File: config.mk
export PLATFORM = ihp-sg13g2
export DESIGN_NAME = note_score_tally
export DESIGN_NICKNAME = d
export VERILOG_FILES = /design/src/rtl/note_score_tally.sv
export SDC_FILE = /design/constraint.sdc
export NUM_CORES = 1
export LEC_CHECK = 0
export BUFFER_PORTS_ARGS = -buffer_cell sg13g2_buf_2
export CAP_MARGIN = 10
export CORE_MARGIN = 25
export CORE_UTILIZATION = 55
export CTS_CLUSTER_DIAMETER = 200
export DETAILED_ROUTE_END_ITERATION = 8
export PLACE_DENSITY = 0.77
export SYNTH_ARGS = -nofsm -noshare
export SYNTH_HDL_FRONTEND = slang
export SYNTH_SLANG_ARGS = --single-unit
export TNS_END_PERCENT = 10
File: constraint.sdc
create_clock -name frame_clk -period 4.7 [get_ports frame_clk]
set_input_delay 0.94 -clock frame_clk [delete_from_list [all_inputs] [get_ports frame_clk]]
set_output_delay 0.94 -clock frame_clk [all_outputs]
set_load 0.01 [all_outputs]
File: src/rtl/note_score_tally.sv
// note_score_tally: scoring stage behind the falling-arrow note droppers.
// Tallies each note once, on the first rising edge of its hit or miss flag.
// Keeps score, combo, best combo, and hit/miss totals, and reports when the
// song is finished.
// Optional feature macro: SCORE_COMBO_BONUS_EN. When it is defined, a hit
// scores 2 points while the pre-frame combo is 10 or more.
module note_score_tally #(
  parameter int N_NOTES   = 32,
  parameter int SCORE_MAX = 9999
) (
  input  logic               frame_clk,
  input  logic               Reset,
  input  logic [7:0]         keycode,
  input  logic [N_NOTES-1:0] hit_vec,
  input  logic [N_NOTES-1:0] miss_vec,
  output logic [13:0]        score,
  output logic [7:0]         combo,
  output logic [7:0]         max_combo,
  output logic [6:0]         hit_count,
  output logic [6:0]         miss_count,
  output logic               playing,
  output logic               game_over
);

  localparam int         CNT_W     = $clog2(N_NOTES + 1);
  localparam logic [7:0] KEY_START = 8'h2c;
  localparam logic [7:0] KEY_IDLE  = 8'h01;

  typedef enum logic [1:0] {ST_IDLE, ST_PLAY, ST_DONE} state_t;

  state_t             state_p0, state_nxt;
  logic [N_NOTES-1:0] prev_hit_p0, prev_miss_p0;
  logic [N_NOTES-1:0] resolved_p0, resolved_nxt;
  logic [N_NOTES-1:0] hit_rise, miss_rise;
  logic [CNT_W-1:0]   h, m;
  logic [1:0]         pts;
  logic [7:0]         c1;
  logic [14:0]        score_sum;
  logic [13:0]        score_nxt;
  logic [7:0]         combo_nxt, max_combo_nxt;
  logic [6:0]         hit_count_nxt, miss_count_nxt;

  function automatic logic [CNT_W-1:0] popcount(input logic [N_NOTES-1:0] v);
    logic [CNT_W-1:0] c;
    c = '0;
    for (int i = 0; i < N_NOTES; i++) begin
      c = c + CNT_W'(v[i]);
    end
    return c;
  endfunction

  function automatic logic [7:0] sat255(input logic [8:0] v);
    return (v > 9'd255) ? 8'd255 : v[7:0];
  endfunction

  function automatic logic [13:0] clamp_score(input logic [14:0] v);
    return (v > 15'(SCORE_MAX)) ? 14'(SCORE_MAX) : v[13:0];
  endfunction

  // Edge detection against the previous frame, masked by notes already tallied
  assign hit_rise  = hit_vec & ~prev_hit_p0 & ~resolved_p0;
  assign miss_rise = miss_vec & ~prev_miss_p0 & ~resolved_p0 & ~hit_rise;
  assign h         = popcount(hit_rise);
  assign m         = popcount(miss_rise);

`ifdef SCORE_COMBO_BONUS_EN
  assign pts = (combo >= 8'd10) ? 2'd2 : 2'd1;
`else
  assign pts = 2'd1;
`endif

  assign score_sum = 15'(score) + 15'(h) * 15'(pts);
  assign c1        = sat255(9'(combo) + 9'(h));

  // Next-state and tally update for the current frame
  always_comb begin
    state_nxt      = state_p0;
    resolved_nxt   = resolved_p0;
    score_nxt      = score;
    combo_nxt      = combo;
    max_combo_nxt  = max_combo;
    hit_count_nxt  = hit_count;
    miss_count_nxt = miss_count;
    case (state_p0)
      ST_IDLE: begin
        if (keycode == KEY_START) begin
          state_nxt      = ST_PLAY;
          resolved_nxt   = '0;
          score_nxt      = '0;
          combo_nxt      = '0;
          max_combo_nxt  = '0;
          hit_count_nxt  = '0;
          miss_count_nxt = '0;
        end
      end
      ST_PLAY: begin
        resolved_nxt   = resolved_p0 | hit_rise | miss_rise;
        hit_count_nxt  = hit_count + 7'(h);
        miss_count_nxt = miss_count + 7'(m);
        score_nxt      = clamp_score(score_sum);
        max_combo_nxt  = (c1 > max_combo) ? c1 : max_combo;
        combo_nxt      = (m != '0) ? 8'd0 : c1;
        if (&resolved_p0) begin
          state_nxt = ST_DONE;
        end
      end
      ST_DONE: begin
        state_nxt = ST_DONE;
      end
      default: begin
        state_nxt = ST_IDLE;
      end
    endcase
    if (keycode == KEY_IDLE) begin
      state_nxt = ST_IDLE;
    end
  end

  // Frame register boundary: state, history, tallies and status flags
  always_ff @(posedge frame_clk) begin
    if (Reset) begin
      state_p0     <= ST_IDLE;
      prev_hit_p0  <= '0;
      prev_miss_p0 <= '0;
      resolved_p0  <= '0;
      score        <= '0;
      combo        <= '0;
      max_combo    <= '0;
      hit_count    <= '0;
      miss_count   <= '0;
      playing      <= 1'b0;
      game_over    <= 1'b0;
    end else begin
      state_p0     <= state_nxt;
      prev_hit_p0  <= hit_vec;
      prev_miss_p0 <= miss_vec;
      resolved_p0  <= resolved_nxt;
      score        <= score_nxt;
      combo        <= combo_nxt;
      max_combo    <= max_combo_nxt;
      hit_count    <= hit_count_nxt;
      miss_count   <= miss_count_nxt;
      playing      <= (state_nxt == ST_PLAY);
      game_over    <= (state_nxt == ST_DONE);
    end
  end

endmodule

==> results.md, run 1 <==
* Outcome: complete, but fails checks
* Failing checks: max-fanout violations
* Vias in the first global route at just over 10000
* RR Startpoint: prev_hit_p0[9]
* Pins over their fanout limit at 1
* Area of the multi-input gates at 11100 sq um
* Crit-path max FO at 6
* Pin count of the biggest net entering global routing at 17
* # diodes at 0
* RD Place Congestion at slightly above 0.5
* Post-route DRC at 0
* Total power per unit cell area at ~260 nW/um^2
* Pins Over Slew Limit at 0
* DIE WIDTH at about 240 microns
* DP Area at 21600 sq um
* Core Area at approximately 35000 sq um
* Number of buffers created by CTS at 49
* RSZ-0062 raised after global routing: yes
* Post-synthesis register bit count at approximately 140
* Final Hold Violating Endpoints at 0
* Worst IR drop on VDD at roughly 0.0087 V
* Syn Area/Cell at 13.5 sq um
* H-tree depth at 5
* Metal2 Use GR at 24.6%
* Mapped Cells at 1431
* Clk buf depth at 3
* GRT Total Usage at between 9 and 10%
* Initial antenna violation count at 0
* CP arrival at around 4.7 ns
* Fmax achieved at 224 MHz
* Layout Cells excl Fill at between 1500 and 2000
* Yosys warns at 1
* Clk pin slew, worst setup/hold paths at 0.03 ns
* # IOs at 120
* Overflow after GRT at 0
* Primary FF master, synth: dfrbpq_1
* Register area share after synthesis at between 30 and 40%
* Area leader, netlist: dfrbpq_1
* IO Port Bufs at around 120
* Max_cap viols at 0
* GRT busiest layer: Metal2
* Row cnt at slightly below 50
* Worst Setup SP: hit_vec[5]
* Post-route cell area at 23300 sq um
* Critical path startpoint category: input pin
* Worst Max-Slew Pin Slew at a little under 0.6 ns
* Share of post-route cells with drive strength above 1 at about 11%
* Synth unique cells at 39
* GR Layer Usage Metal4 at less than 1%
* Vias at 10500
* Worst slew margin at 76.5%
* Static Leak at slightly above 800 nW
* Layout fillers at approximately 1800
* Die Height at between 200 and 250 microns
* Drt pass-1 iters at 4
* Mapped Area at between 15000 and 20000 sq um
* Metal3 usage at 15.5%
* Post-DR wirelength/cell at 23.1 microns
* Worst hold path class: register to register
* CP Class: input pin to register
* HPWL after detailed placement at 33900 microns
* DR vias/cell at a little under 6
* First-pass GRT wire length at between 60000 and 70000 microns
* Clock sink count at between 100 and 150
* Die area at between 50000 and 60000 sq um
* Hold Slack at 0.323 ns
* Final Skew at around 0.007 ns
* P&R area growth vs syn at 21.0%
* Initial DRC count at a little under 700
* Final Total Pwr at 0.00612 W
* Initial Utilization at between 50% and 60%
* Setup violators final at 0
* CTS tree: done
* Worst skew pair latency at roughly 0.37 ns
* Setup crit end kind: register
* Tapcell Cnt at 0
* Register area at 6960 sq um
* Hold_sp: resolved_p0[10]
* Worst EP required at around 5 ns
* Synth top area share at 36.0%
* NumNets Final at 1870
* Post-route antenna net violation count at 0
* Root buf cell: buf_8
* Largest cells by area after synthesis: dfrbpq_1 36%, nor2_1 6.6%, xnor2_1 6.5%
* Dpl cells at approximately 1700
* Final WL at between 40000 and 50000 microns
* Crit share post-route at between 90% and 100%
* Final Critical Period at around 4.5 ns
## registers in the layout, indices dropped and copies added, names as in the netlist
signal and flops:
resolved_p0 32, max_combo 8, combo 8, prev_miss_p0 32, prev_hit_p0 32, game_over 1
score 14, miss_count 7, hit_count 7, state_p0 1
## routing by layer
layer   wire length [microns]  part of all wire, %
Metal2                  22000                   53
Metal3                  18100                   43
Metal4                   1600                  3.8
Metal5                     44                 0.11
## layout by cell type (no fill, tap or decap), types with 44 or more instances in the layout
cell	netlist	final
nand2_1	102	102
o21ai_1	120	120
tiehi	1	142
inv_1	104	118
a21oi_1	114	114
buf_1	64	126
nor2b_1	82	82
xnor2_1	87	87
nor2_1	175	175
dfrbpq_1	142	142
and2_1	62	62
nor4_1	45	44
buf_2	16	130
## metrics by stage
step	setup TNS, ns	setup slack, ns	util [%]
CTS	0	0.138	66.9
finish	0	0.229	67.5
global route	-0.318	-0.0390	67.5
floorplan	0	0.154	-
detailed placement	-2.69	-0.258	62.4
global placement	-0.782	-0.0989	62.4
## power breakdown
part | internal [W] | switching, W
Combinational | 0.00128 | 0.00169
Sequential | 0.00167 | 0.00000877
Clock | 0.00102 | 0.000450
## cells in the mapped netlist (2+ instances only)
cell type,count
nor2b_2,3
inv_1,104
or3_1,6
a21o_1,34
buf_4,2
nand2b_1,25
nand2b_2,2
or2_1,20
buf_8,3
buf_1,64
dfrbpq_1,142
nor3_2,2
xor2_1,24
a221oi_1,25
mux2_1,30
and3_1,7
nor2_1,175
nor2_2,5
and2_1,62
a22oi_1,24
nor4_1,45
and4_1,13
a21oi_2,3
nor3_1,21
nand2_1,102
buf_2,16
a21oi_1,114
nor2b_1,82
nand3b_1,14
o21ai_1,120
or4_1,4
xnor2_1,87
nand4_1,16
nand3_1,30
## worst paths after layout
check                                  endpoint  slack (ns)  cells after the start
worst min-delay path            resolved_p0[10]        0.32                      2
worst max register to register        score[12]        0.67                     27
worst max-delay path                  score[12]        0.23                     28
worst min register to register  resolved_p0[10]        0.32                      2
## repair_timing
action / 4_1_cts / 5_1_grt
gates resized for setup: 0 / 3
hold buffers: 0 / 0
setup endpoints to repair: 0 / 22
setup buffers: 0 / 21
## layout make-up
cell class | count | share of cell area (%)
Clock buffer | 49 | 6.44
Clock inverter | 14 | 0.326
Inverter | 104 | 2.42
Multi-Input combinational cell | 1099 | 47.5
Sequential cell | 142 | 29.8
Tie cell | 142 | 4.41
Timing Repair Buffer | 258 | 9.13
## worst max-delay path: stages
cell and delay, ns:
buf_2 0.06, nor2b_2 0.11, and2_1 0.11, xnor2_1 0.12
buf_2 0.12, mux2_1 0.17, o21ai_1 0.10, buf_2 0.12
nand3_1 0.17, a21o_2 0.22, a21oi_1 0.12, o21ai_1 0.11
a221oi_1 0.20, a21o_1 0.20, a22oi_1 0.16, buf_1 0.11
nor3_1 0.15, or3_1 0.17, buf_1 0.09, nand2_1 0.14
nand4_1 0.09, nand3_1 0.11, a221oi_1 0.23, nor3_1 0.12
buf_1 0.09, or4_1 0.18, mux2_1 0.12, o21ai_1 0.05
## cell families after synthesis
| family | Yosys count | synth area share, % |
|---|---|---|
| mux | 31 | 3.02 |
| compound gates | 320 | 16.7 |
| xor+xnor | 111 | 8.35 |
| buf+inv | 189 | 6.61 |
| other cells | 1 | 0.0376 |
| flops | 142 | 36.0 |
| simple gates | 637 | 29.2 |
Note: power is estimated with default switching activity, not from simulation.
==> inputs of run 2 (changes only) <==
ABC_AREA = 1   (was unset)
BUFFER_PORTS_ARGS = -buffer_cell sg13g2_buf_4   (was -buffer_cell sg13g2_buf_2)
CORE_ASPECT_RATIO = 1.75   (was unset)
CORE_UTILIZATION = 54   (was 55)
==> run 2 against run 1 <==
The flow still finishes with violations (max-fanout violations). Count of clock-buffer cells in the layout unchanged. Synthesized cell count down 6.6%. Non-clock buffer count up 3. Global-route usage down 0.64 points. Maximum frequency down 2.9%. Worst hold slack worse by 0.0084 ns. First-iteration DRC count down 22%. Largest cell class unchanged. Largest power group unchanged. Highest routed layer is now Metal4.
==> results.md, run 2 <==
* Mapped Cells at 1337 (was 1431)
* Initial antenna violation count at 0 (unchanged)
* Crit share post-route at 98.0% (was 95.1%)
* Mapped Area at 17400 sq um (was 19300 sq um)
* Initial Utilization at 55.0% (was 55.8%)
* DR vias/cell at 5.26 (was 5.79)
* Post-route DRC at 0 (unchanged)
* Drt pass-1 iters at 5 (was 4)
* Vias in the first global route at 8915 (was 10100)
* Yosys warns at 1 (unchanged)
* HPWL after detailed placement at 29200 microns (was 33900 microns)
* Critical path startpoint category: input pin (unchanged)
* Core Area at 31600 sq um (was 34600 sq um)
* Setup crit end kind: register (unchanged)
* H-tree depth at 5 (unchanged)
* # diodes at 0 (unchanged)
* Layout fillers at 1586 (was 1780)
* Post-DR wirelength/cell at 20.5 microns (was 23.1 microns)
* Clk buf depth at 3 (unchanged)
* Syn Area/Cell at 13.0 sq um (was 13.5 sq um)
* Primary FF master, synth: dfrbpq_1 (unchanged)
* Most common cell in the synthesized netlist: nand2_1 (was nor2_1)
* Root buf cell: buf_8 (unchanged)
* Total power per unit cell area at 255 nW/um^2 (was 262 nW/um^2)
* Row cnt at 62 (was 49)
* Worst hold path class: register to register (unchanged)
* Post-synthesis register bit count at 142 (unchanged)
* GRT Total Usage at 9.20% (was 9.84%)
* Outcome: complete, but fails checks (unchanged)
* First-pass GRT wire length at 56200 microns (was 65300 microns)
* RSZ-0062 raised after global routing: yes (unchanged)
* Critical path's slowest cell: xnor2_1 (was a221oi_1)
* P&R area growth vs syn at 30.3% (was 21.0%)
* Reg-to-reg slack, setup at 0.50 ns (was 0.67 ns)
* Synth top area share at 40.0% (was 36.0%)
* Worst r2r dst: score[2] (was score[12])
* Worst slew margin at 85.5% (was 76.5%)
* Area leader, netlist: dfrbpq_1 (unchanged)
* Top Registers: prev_hit_p0 x32, prev_miss_p0 x32, resolved_p0 x32 (unchanged)
* Post-route cell area at 22700 sq um (was 23300 sq um)
* Clock sink count at 142 (unchanged)
* Worst Setup Slack, final at 0.0941 ns (was 0.229 ns)
* Final Critical Period at 4.61 ns (was 4.47 ns)
* NumNets Final at 1829 (was 1870)
* Tapcell Cnt at 0 (unchanged)
* DIE WIDTH at 186 microns (was 237 microns)
* Worst IR drop on VDD at 0.0189 V (was 0.00874 V)
* Register area share after synthesis at 40.0% (was 36.0%)
* Worst Setup SP: hit_vec[19] (was hit_vec[5])
* # IOs at 120 (unchanged)
* Crit path capture: score[2] (was score[12])
* Vias at 9288 (was 10500)
* Share of post-route cells with drive strength above 1 at 15.3% (was 11.2%)
* CP Class: input pin to register (unchanged)
* Die area at 53400 sq um (was 56300 sq um)
* Most frequent cells in the layout: 222 x nand2_1, 176 x inv_1, 143 x nor2_1, 142 x dfrbpq_1, 142 x tiehi (was 175 x nor2_1, 142 x dfrbpq_1, 142 x tiehi, 130 x buf_2, 126 x buf_1)
* Final WL at 36200 microns (was 41800 microns)
* Crit-path max FO at 8 (was 6)
* Post-route antenna net violation count at 0 (unchanged)
* CTS tree: done (unchanged)
* Final Total Pwr at 0.00578 W (was 0.00612 W)
* Most common cell after layout, fill and taps aside: nand2_1 (was nor2_1)
* Slowest stage delay, CP at 0.21 ns (was 0.23 ns)
* Worst reg2reg path depth at 35 (was 27)
* Die Height at 287 microns (was 237 microns)
* Fmax achieved at 217 MHz (was 224 MHz)
* Max_cap viols at 0 (unchanged)
* Failing checks: max-fanout violations (unchanged)
* Worst skew pair latency at 0.37 ns (about the same)
* IO Port Bufs at 119 (unchanged)
* Dpl ws at -0.245 ns (was -0.258 ns)
* Final Hold Violating Endpoints at 0 (unchanged)
* RD Place Congestion at 0.529 (was 0.507)
* DP Area at 20800 sq um (was 21600 sq um)
* Largest cells by area after synthesis: dfrbpq_1 40%, nand2_1 9.7%, xnor2_1 7.0% (was dfrbpq_1 36%, nor2_1 6.6%, xnor2_1 6.5%)
* Post-CTS Hold Fix Bufs at 0 (unchanged)
* Worst EP required at 4.94 ns (was 4.93 ns)
* Pins Over Slew Limit at 0 (unchanged)
* Worst Max-Slew Pin Slew at 0.364 ns (was 0.589 ns)
* RR Startpoint: resolved_p0[19] (was prev_hit_p0[9])
* Overflow after GRT at 0 (unchanged)
* Initial DRC count at 526 (was 675)
* Pins over their fanout limit at 1 (unchanged)
* Synth unique cells at 34 (was 39)
* CP arrival at 4.84 ns (was 4.70 ns)
* Top cells by count, synth: 233 x nand2_1, 163 x inv_1, 147 x nor2_1, 142 x dfrbpq_1, 109 x a21oi_1 (was 175 x nor2_1, 142 x dfrbpq_1, 120 x o21ai_1, 114 x a21oi_1, 104 x inv_1)
* Setup violators final at 0 (unchanged)
* Number of buffers created by CTS at 49 (unchanged)
* Hold Slack at 0.314 ns (was 0.323 ns)
* Static Leak at 693 nW (was 829 nW)
* Final Skew at 0.0119 ns (was 0.00695 ns)
* Worst path most repeated cell: xnor2_1
* Pin count of the biggest net entering global routing at 17 (unchanged)
* Clk pin slew, worst setup/hold paths at 0.02 ns (was 0.03 ns)
## run 2: cell types whose count changed in the layout (fill, tap and decap cells not counted), sizes merged, moves of 31 or more
cell / before / now
nand3: 30 / 92
inv: 118 / 188
a21o: 34 / 3
and2: 62 / 7
nand2: 103 / 264
o21ai: 120 / 68
nor4: 46 / 6
## run 2: cell families (layout without fill, tap and decap cells)
| group | after synthesis | count (layout) | synth area share, % |
|---|---|---|---|
| buf+inv | 209 | 498 | 7.36 |
| compound gates | 195 | 195 | 10.6 |
| xor+xnor | 119 | 119 | 9.93 |
| flops | 142 | 142 | 40.0 |
| other cells | 1 | 142 | 0.0417 |
| simple gates | 671 | 671 | 32.0 |
## run 2: power breakdown
| part | internal, W | switching (W) |
|---|---|---|
| sequential | 0.00167 | 0.00000780 |
| combinational | 0.00119 | 0.00146 |
| clock | 0.00102 | 0.000443 |
| total | 0.00387 | 0.00191 |
## run 2: critical path, delay by kind of cell
kind	cells	cell delay (ns)
and+or+nand+nor	13	1.18
buffers and inverters	7	0.47
AOI/OAI and AO/OA	7	0.69
xor gates and xnor gates	10	1.53
## run 2: per-stage QoR
| step | std cells | utilization [%] | TNS [ns] |
|---|---|---|---|
| 6_report | 1767 | 71.7 | 0 |
| 5_1_grt | 1767 | 71.7 | -3.56 |
| 4_1_cts | 1750 | 70.8 | 0 |
| 3_5_place_dp | 1687 | 65.8 | -4.09 |
| 3_3_place_gp | 1687 | 65.8 | -0.793 |
| 2_1_floorplan | 1478 | - | 0 |
## run 2: area by class of cell
class                   instances  area (sq um)  share of cell area (%)
clock buffers                  49          1500                    6.64
clock inverters                14          76.2                   0.336
inverters                     174           991                    4.37
multi-input cells             985          9210                    40.6
flip-flops and latches        142          6960                    30.7
tie cells                     142          1030                    4.55
repair buffers                261          2890                    12.8
## run 2: worst min path at each step
stage / from / to / slack [ns] / cells past startpoint
floorplan: resolved_p0[14] / resolved_p0[14] / 0.29 / 2
global placement: resolved_p0[10] / resolved_p0[10] / 0.30 / 2
detailed placement: resolved_p0[10] / resolved_p0[10] / 0.31 / 2
CTS: resolved_p0[10] / resolved_p0[10] / 0.31 / 2
global route: resolved_p0[26] / resolved_p0[26] / 0.33 / 2
finish: resolved_p0[10] / resolved_p0[10] / 0.31 / 2
## run 2: routing by layer
metal   track usage [%]  wire length (microns)  vias to the layer above
Metal2             26.1                  21100                     3965
Metal1                -                      -                     5033
Metal3             12.0                  13100                      290
Metal4            0.236                   2000                        0
Metal5                0                      0                        -
## run 2: timing repair
action                                 in CTS  in global routing
setup endpoints to repair                   0                 33
resized for setup                           0                 31
endpoints found under the hold margin       0                  0
setup buffers                               0                 17
==> inputs of run 3 (changes only) <==
CORE_UTILIZATION = 50   (was 54)
GPL_TIMING_DRIVEN = 0   (was unset)
PLACE_DENSITY = 0.72   (was 0.77)
==> run 3 against run 2 <==
The run still ends with max-fanout violations unresolved. Flip-flop and latch count is the same. Clock power is essentially flat. Via count increased by 3.2%. Sequential power is essentially flat. Global-route usage grew 0.24 points. Count of clock-buffer cells in the layout stayed put. Maximum frequency shrank 1.2%. Non-clock buffer count increased by 13. Combinational power is 6% higher. Core utilization down 4.0 points. Power rose by 3.0%.
==> results.md, run 3 (same netlist as run 2, synthesis figures left out) <==
* Fmax achieved at 215 MHz (was 217 MHz)
* Final Hold Violating Endpoints at 0 (unchanged)
* Hold_sp: resolved_p0[6] (was resolved_p0[10])
* Worst Max-Slew Pin Slew at 0.365 ns (was 0.364 ns)
* DR vias/cell at 5.38 (was 5.26)
* Outcome: complete, but fails checks (unchanged)
* HPWL after detailed placement at 31800 microns (was 29200 microns)
* Failing checks: max-fanout violations (unchanged)
* RD Place Congestion at 0.522 (was 0.529)
* Tapcell Cnt at 0 (unchanged)
* Clock power share at 24.7% (was 25.3%)
* NetSw at 0.00202 W (was 0.00191 W)
* GR Layer Usage Metal4 at 0.720% (was 0.236%)
* First-pass GRT wire length at 60300 microns (was 56200 microns)
* IO Port Bufs at 118 (was 119)
* Total power per unit cell area at 260 nW/um^2 (was 255 nW/um^2)
* Critical path's slowest cell: nand3_1 (was xnor2_1)
* # diodes at 0 (unchanged)
* Vias at 9582 (was 9288)
* Share of post-route cells with drive strength above 1 at 16.8% (was 15.3%)
* Initial DRC count at 677 (was 526)
* GRT Total Usage at 9.43% (was 9.20%)
* Vias in the first global route at 8835 (was 8915)
* NumNets Final at 1842 (was 1829)
* Crit-path max FO at 4 (was 8)
* Final Skew at 0.0141 ns (was 0.0119 ns)
* Worst skew pair latency at 0.38 ns (was 0.37 ns)
* Post-CTS Hold Fix Bufs at 0 (unchanged)
* Sw Ratio at 33.9% (was 33.0%)
* Post-route DRC at 0 (unchanged)
* CP Class: input pin to register (unchanged)
* Worst path most repeated cell: nand2_2 (was xnor2_1)
* RR Startpoint: prev_hit_p0[11] (was resolved_p0[19])
* CP arrival at 4.90 ns (was 4.84 ns)
* Post-DR wirelength/cell at 22.4 microns (was 20.5 microns)
* Die Height at 297 microns (was 287 microns)
* DIE WIDTH at 191 microns (was 186 microns)
* Worst r2r dst: score[3] (was score[2])
* Clk buf depth at 3 (unchanged)
* Row cnt at 64 (was 62)
* Dpl ws at -0.891 ns (was -0.245 ns)
* Number of buffers created by CTS at 49 (unchanged)
* Top Registers: prev_hit_p0 x32, prev_miss_p0 x32, resolved_p0 x32 (unchanged)
* Worst Hold End: resolved_p0[6] (was resolved_p0[10])
* Initial antenna violation count at 0 (unchanged)
* Reg-to-reg slack, setup at 0.44 ns (was 0.50 ns)
* Worst IR drop on VDD at 0.0128 V (was 0.0189 V)
* Pin count of the biggest net entering global routing at 17 (unchanged)
* Worst Setup Slack, final at 0.0399 ns (was 0.0941 ns)
* Slowest stage delay, CP at 0.19 ns (was 0.21 ns)
* Final Total Pwr at 0.00596 W (was 0.00578 W)
* Crit share post-route at 99.2% (was 98.0%)
* Worst slew margin at 85.4% (was 85.5%)
* Core Area at 33900 sq um (was 31600 sq um)
* P&R area growth vs syn at 32.0% (was 30.3%)
* Most common cell after layout, fill and taps aside: nand2_1 (unchanged)
* Metal2 Use GR at 26.6% (was 26.1%)
* Final WL at 39900 microns (was 36200 microns)
* Die area at 56700 sq um (was 53400 sq um)
* Max_cap viols at 0 (unchanged)
* Metal3 usage at 12.0% (about the same)
* Pins Over Slew Limit at 0 (unchanged)
* Pint at 0.00393 W (was 0.00387 W)
* Initial Utilization at 51.3% (was 55.0%)
* Static Leak at 819 nW (was 693 nW)
* # IOs at 120 (unchanged)
* Most frequent cells in the layout: 209 x nand2_1, 173 x inv_1, 142 x dfrbpq_1, 142 x tiehi (was 222 x nand2_1, 176 x inv_1, 143 x nor2_1, 142 x dfrbpq_1, 142 x tiehi)
* Dpl cells at 1628 (was 1687)
* Worst hold path class: register to register (unchanged)
* Setup violators final at 0 (unchanged)
* CTS tree: done (unchanged)
* Combinational power share at 47.1% (was 45.7%)
* GRT busiest layer: Metal2 (unchanged)
* Root buf cell: buf_8 (unchanged)
* Hold path depth at 2 (unchanged)
* RSZ-0062 raised after global routing: yes (unchanged)
* Worst reg2reg path depth at 43 (was 35)
* Worst EP required at 4.94 ns (about the same)
* Clk pin slew, worst setup/hold paths at 0.03 ns (was 0.02 ns)
* Pins over their fanout limit at 1 (unchanged)
* Post-route cell area at 22900 sq um (was 22700 sq um)
* Post-route antenna net violation count at 0 (unchanged)
* Overflow after GRT at 0 (unchanged)
* Flop pwr share at 28.2% (was 29.0%)
* Clock sink count at 142 (unchanged)
* Drt pass-1 iters at 5 (unchanged)
* DP Area at 20400 sq um (was 20800 sq um)
* Final Critical Period at 4.66 ns (was 4.61 ns)
* Critical path startpoint category: input pin (unchanged)
* Layout fillers at 1778 (was 1586)
* Setup crit end kind: register (unchanged)
* Layout Cells excl Fill at 1780 (was 1767)
* H-tree depth at 5 (unchanged)
run 3: per-stage QoR:
| stage | setup TNS (ns) | utilization (%) | hold WS [ns] |
|---|---|---|---|
| 4_1_cts | 0 | 65.8 | 0.312 |
| 3_5_place_dp | -17.26 | 60.0 | 0.305 |
| 5_1_grt | -4.98 | 67.7 | 0.330 |
| 6_report | 0 | 67.7 | 0.316 |
| 2_1_floorplan | 0 | - | 0.290 |
| 3_3_place_gp | -11.85 | 59.4 | 0.301 |
run 3: repair_timing:
action	CTS	global route
cloned	0	0
endpoints found under the setup margin	22	37
gates resized for setup	11	54
setup buffers	44	53
pin swaps	15	58
run 3: cell type report:
type	count	area (sq um)	area share, %
buffer	35	321	1.40
clock buffer	49	1500	6.55
clock inverter	14	76.2	0.332
inverter	174	989	4.31
multi-input combinational	985	9310	40.6
sequential	142	6960	30.3
tie	142	1030	4.49
timing repair buffer	239	2760	12.0
run 3: how the worst max path moves through the flow:
stage                      from   endpoint  slack [ns]
global route        hit_vec[13]  score[10]       -0.26
global placement    hit_vec[11]   score[8]       -0.60
finish              hit_vec[11]   score[3]        0.04
CTS                 hit_vec[23]   score[8]       0.004
floorplan           hit_vec[13]   score[8]        0.14
detailed placement  hit_vec[11]   score[8]       -0.89
run 3: critical path, delay by kind of cell:
| family | cells | cell delay, ns |
|---|---|---|
| buffers and inverters | 9 | 0.85 |
| xor gates and xnor gates | 3 | 0.38 |
| AOI/OAI and AO/OA | 7 | 0.74 |
| and+or+nand+nor | 24 | 1.97 |
run 3: metal layers:
metal	wire length (microns)	vias to the layer above	share of wire (%)
Metal4	3260	0	8.2
Metal1	-	5062	-
Metal5	0	-	0
Metal2	22300	4202	56
Metal3	14300	318	36
run 3: power by group through the flow:
stage                     combinational (W)  clock (W)  sequential, W
after floorplan                     0.00171          0        0.00169
after CTS                           0.00252    0.00149        0.00168
after detailed placement            0.00211          0        0.00169
final                               0.00281    0.00147        0.00168
after global placement              0.00206          0        0.00169
after global routing                0.00311    0.00156        0.00168
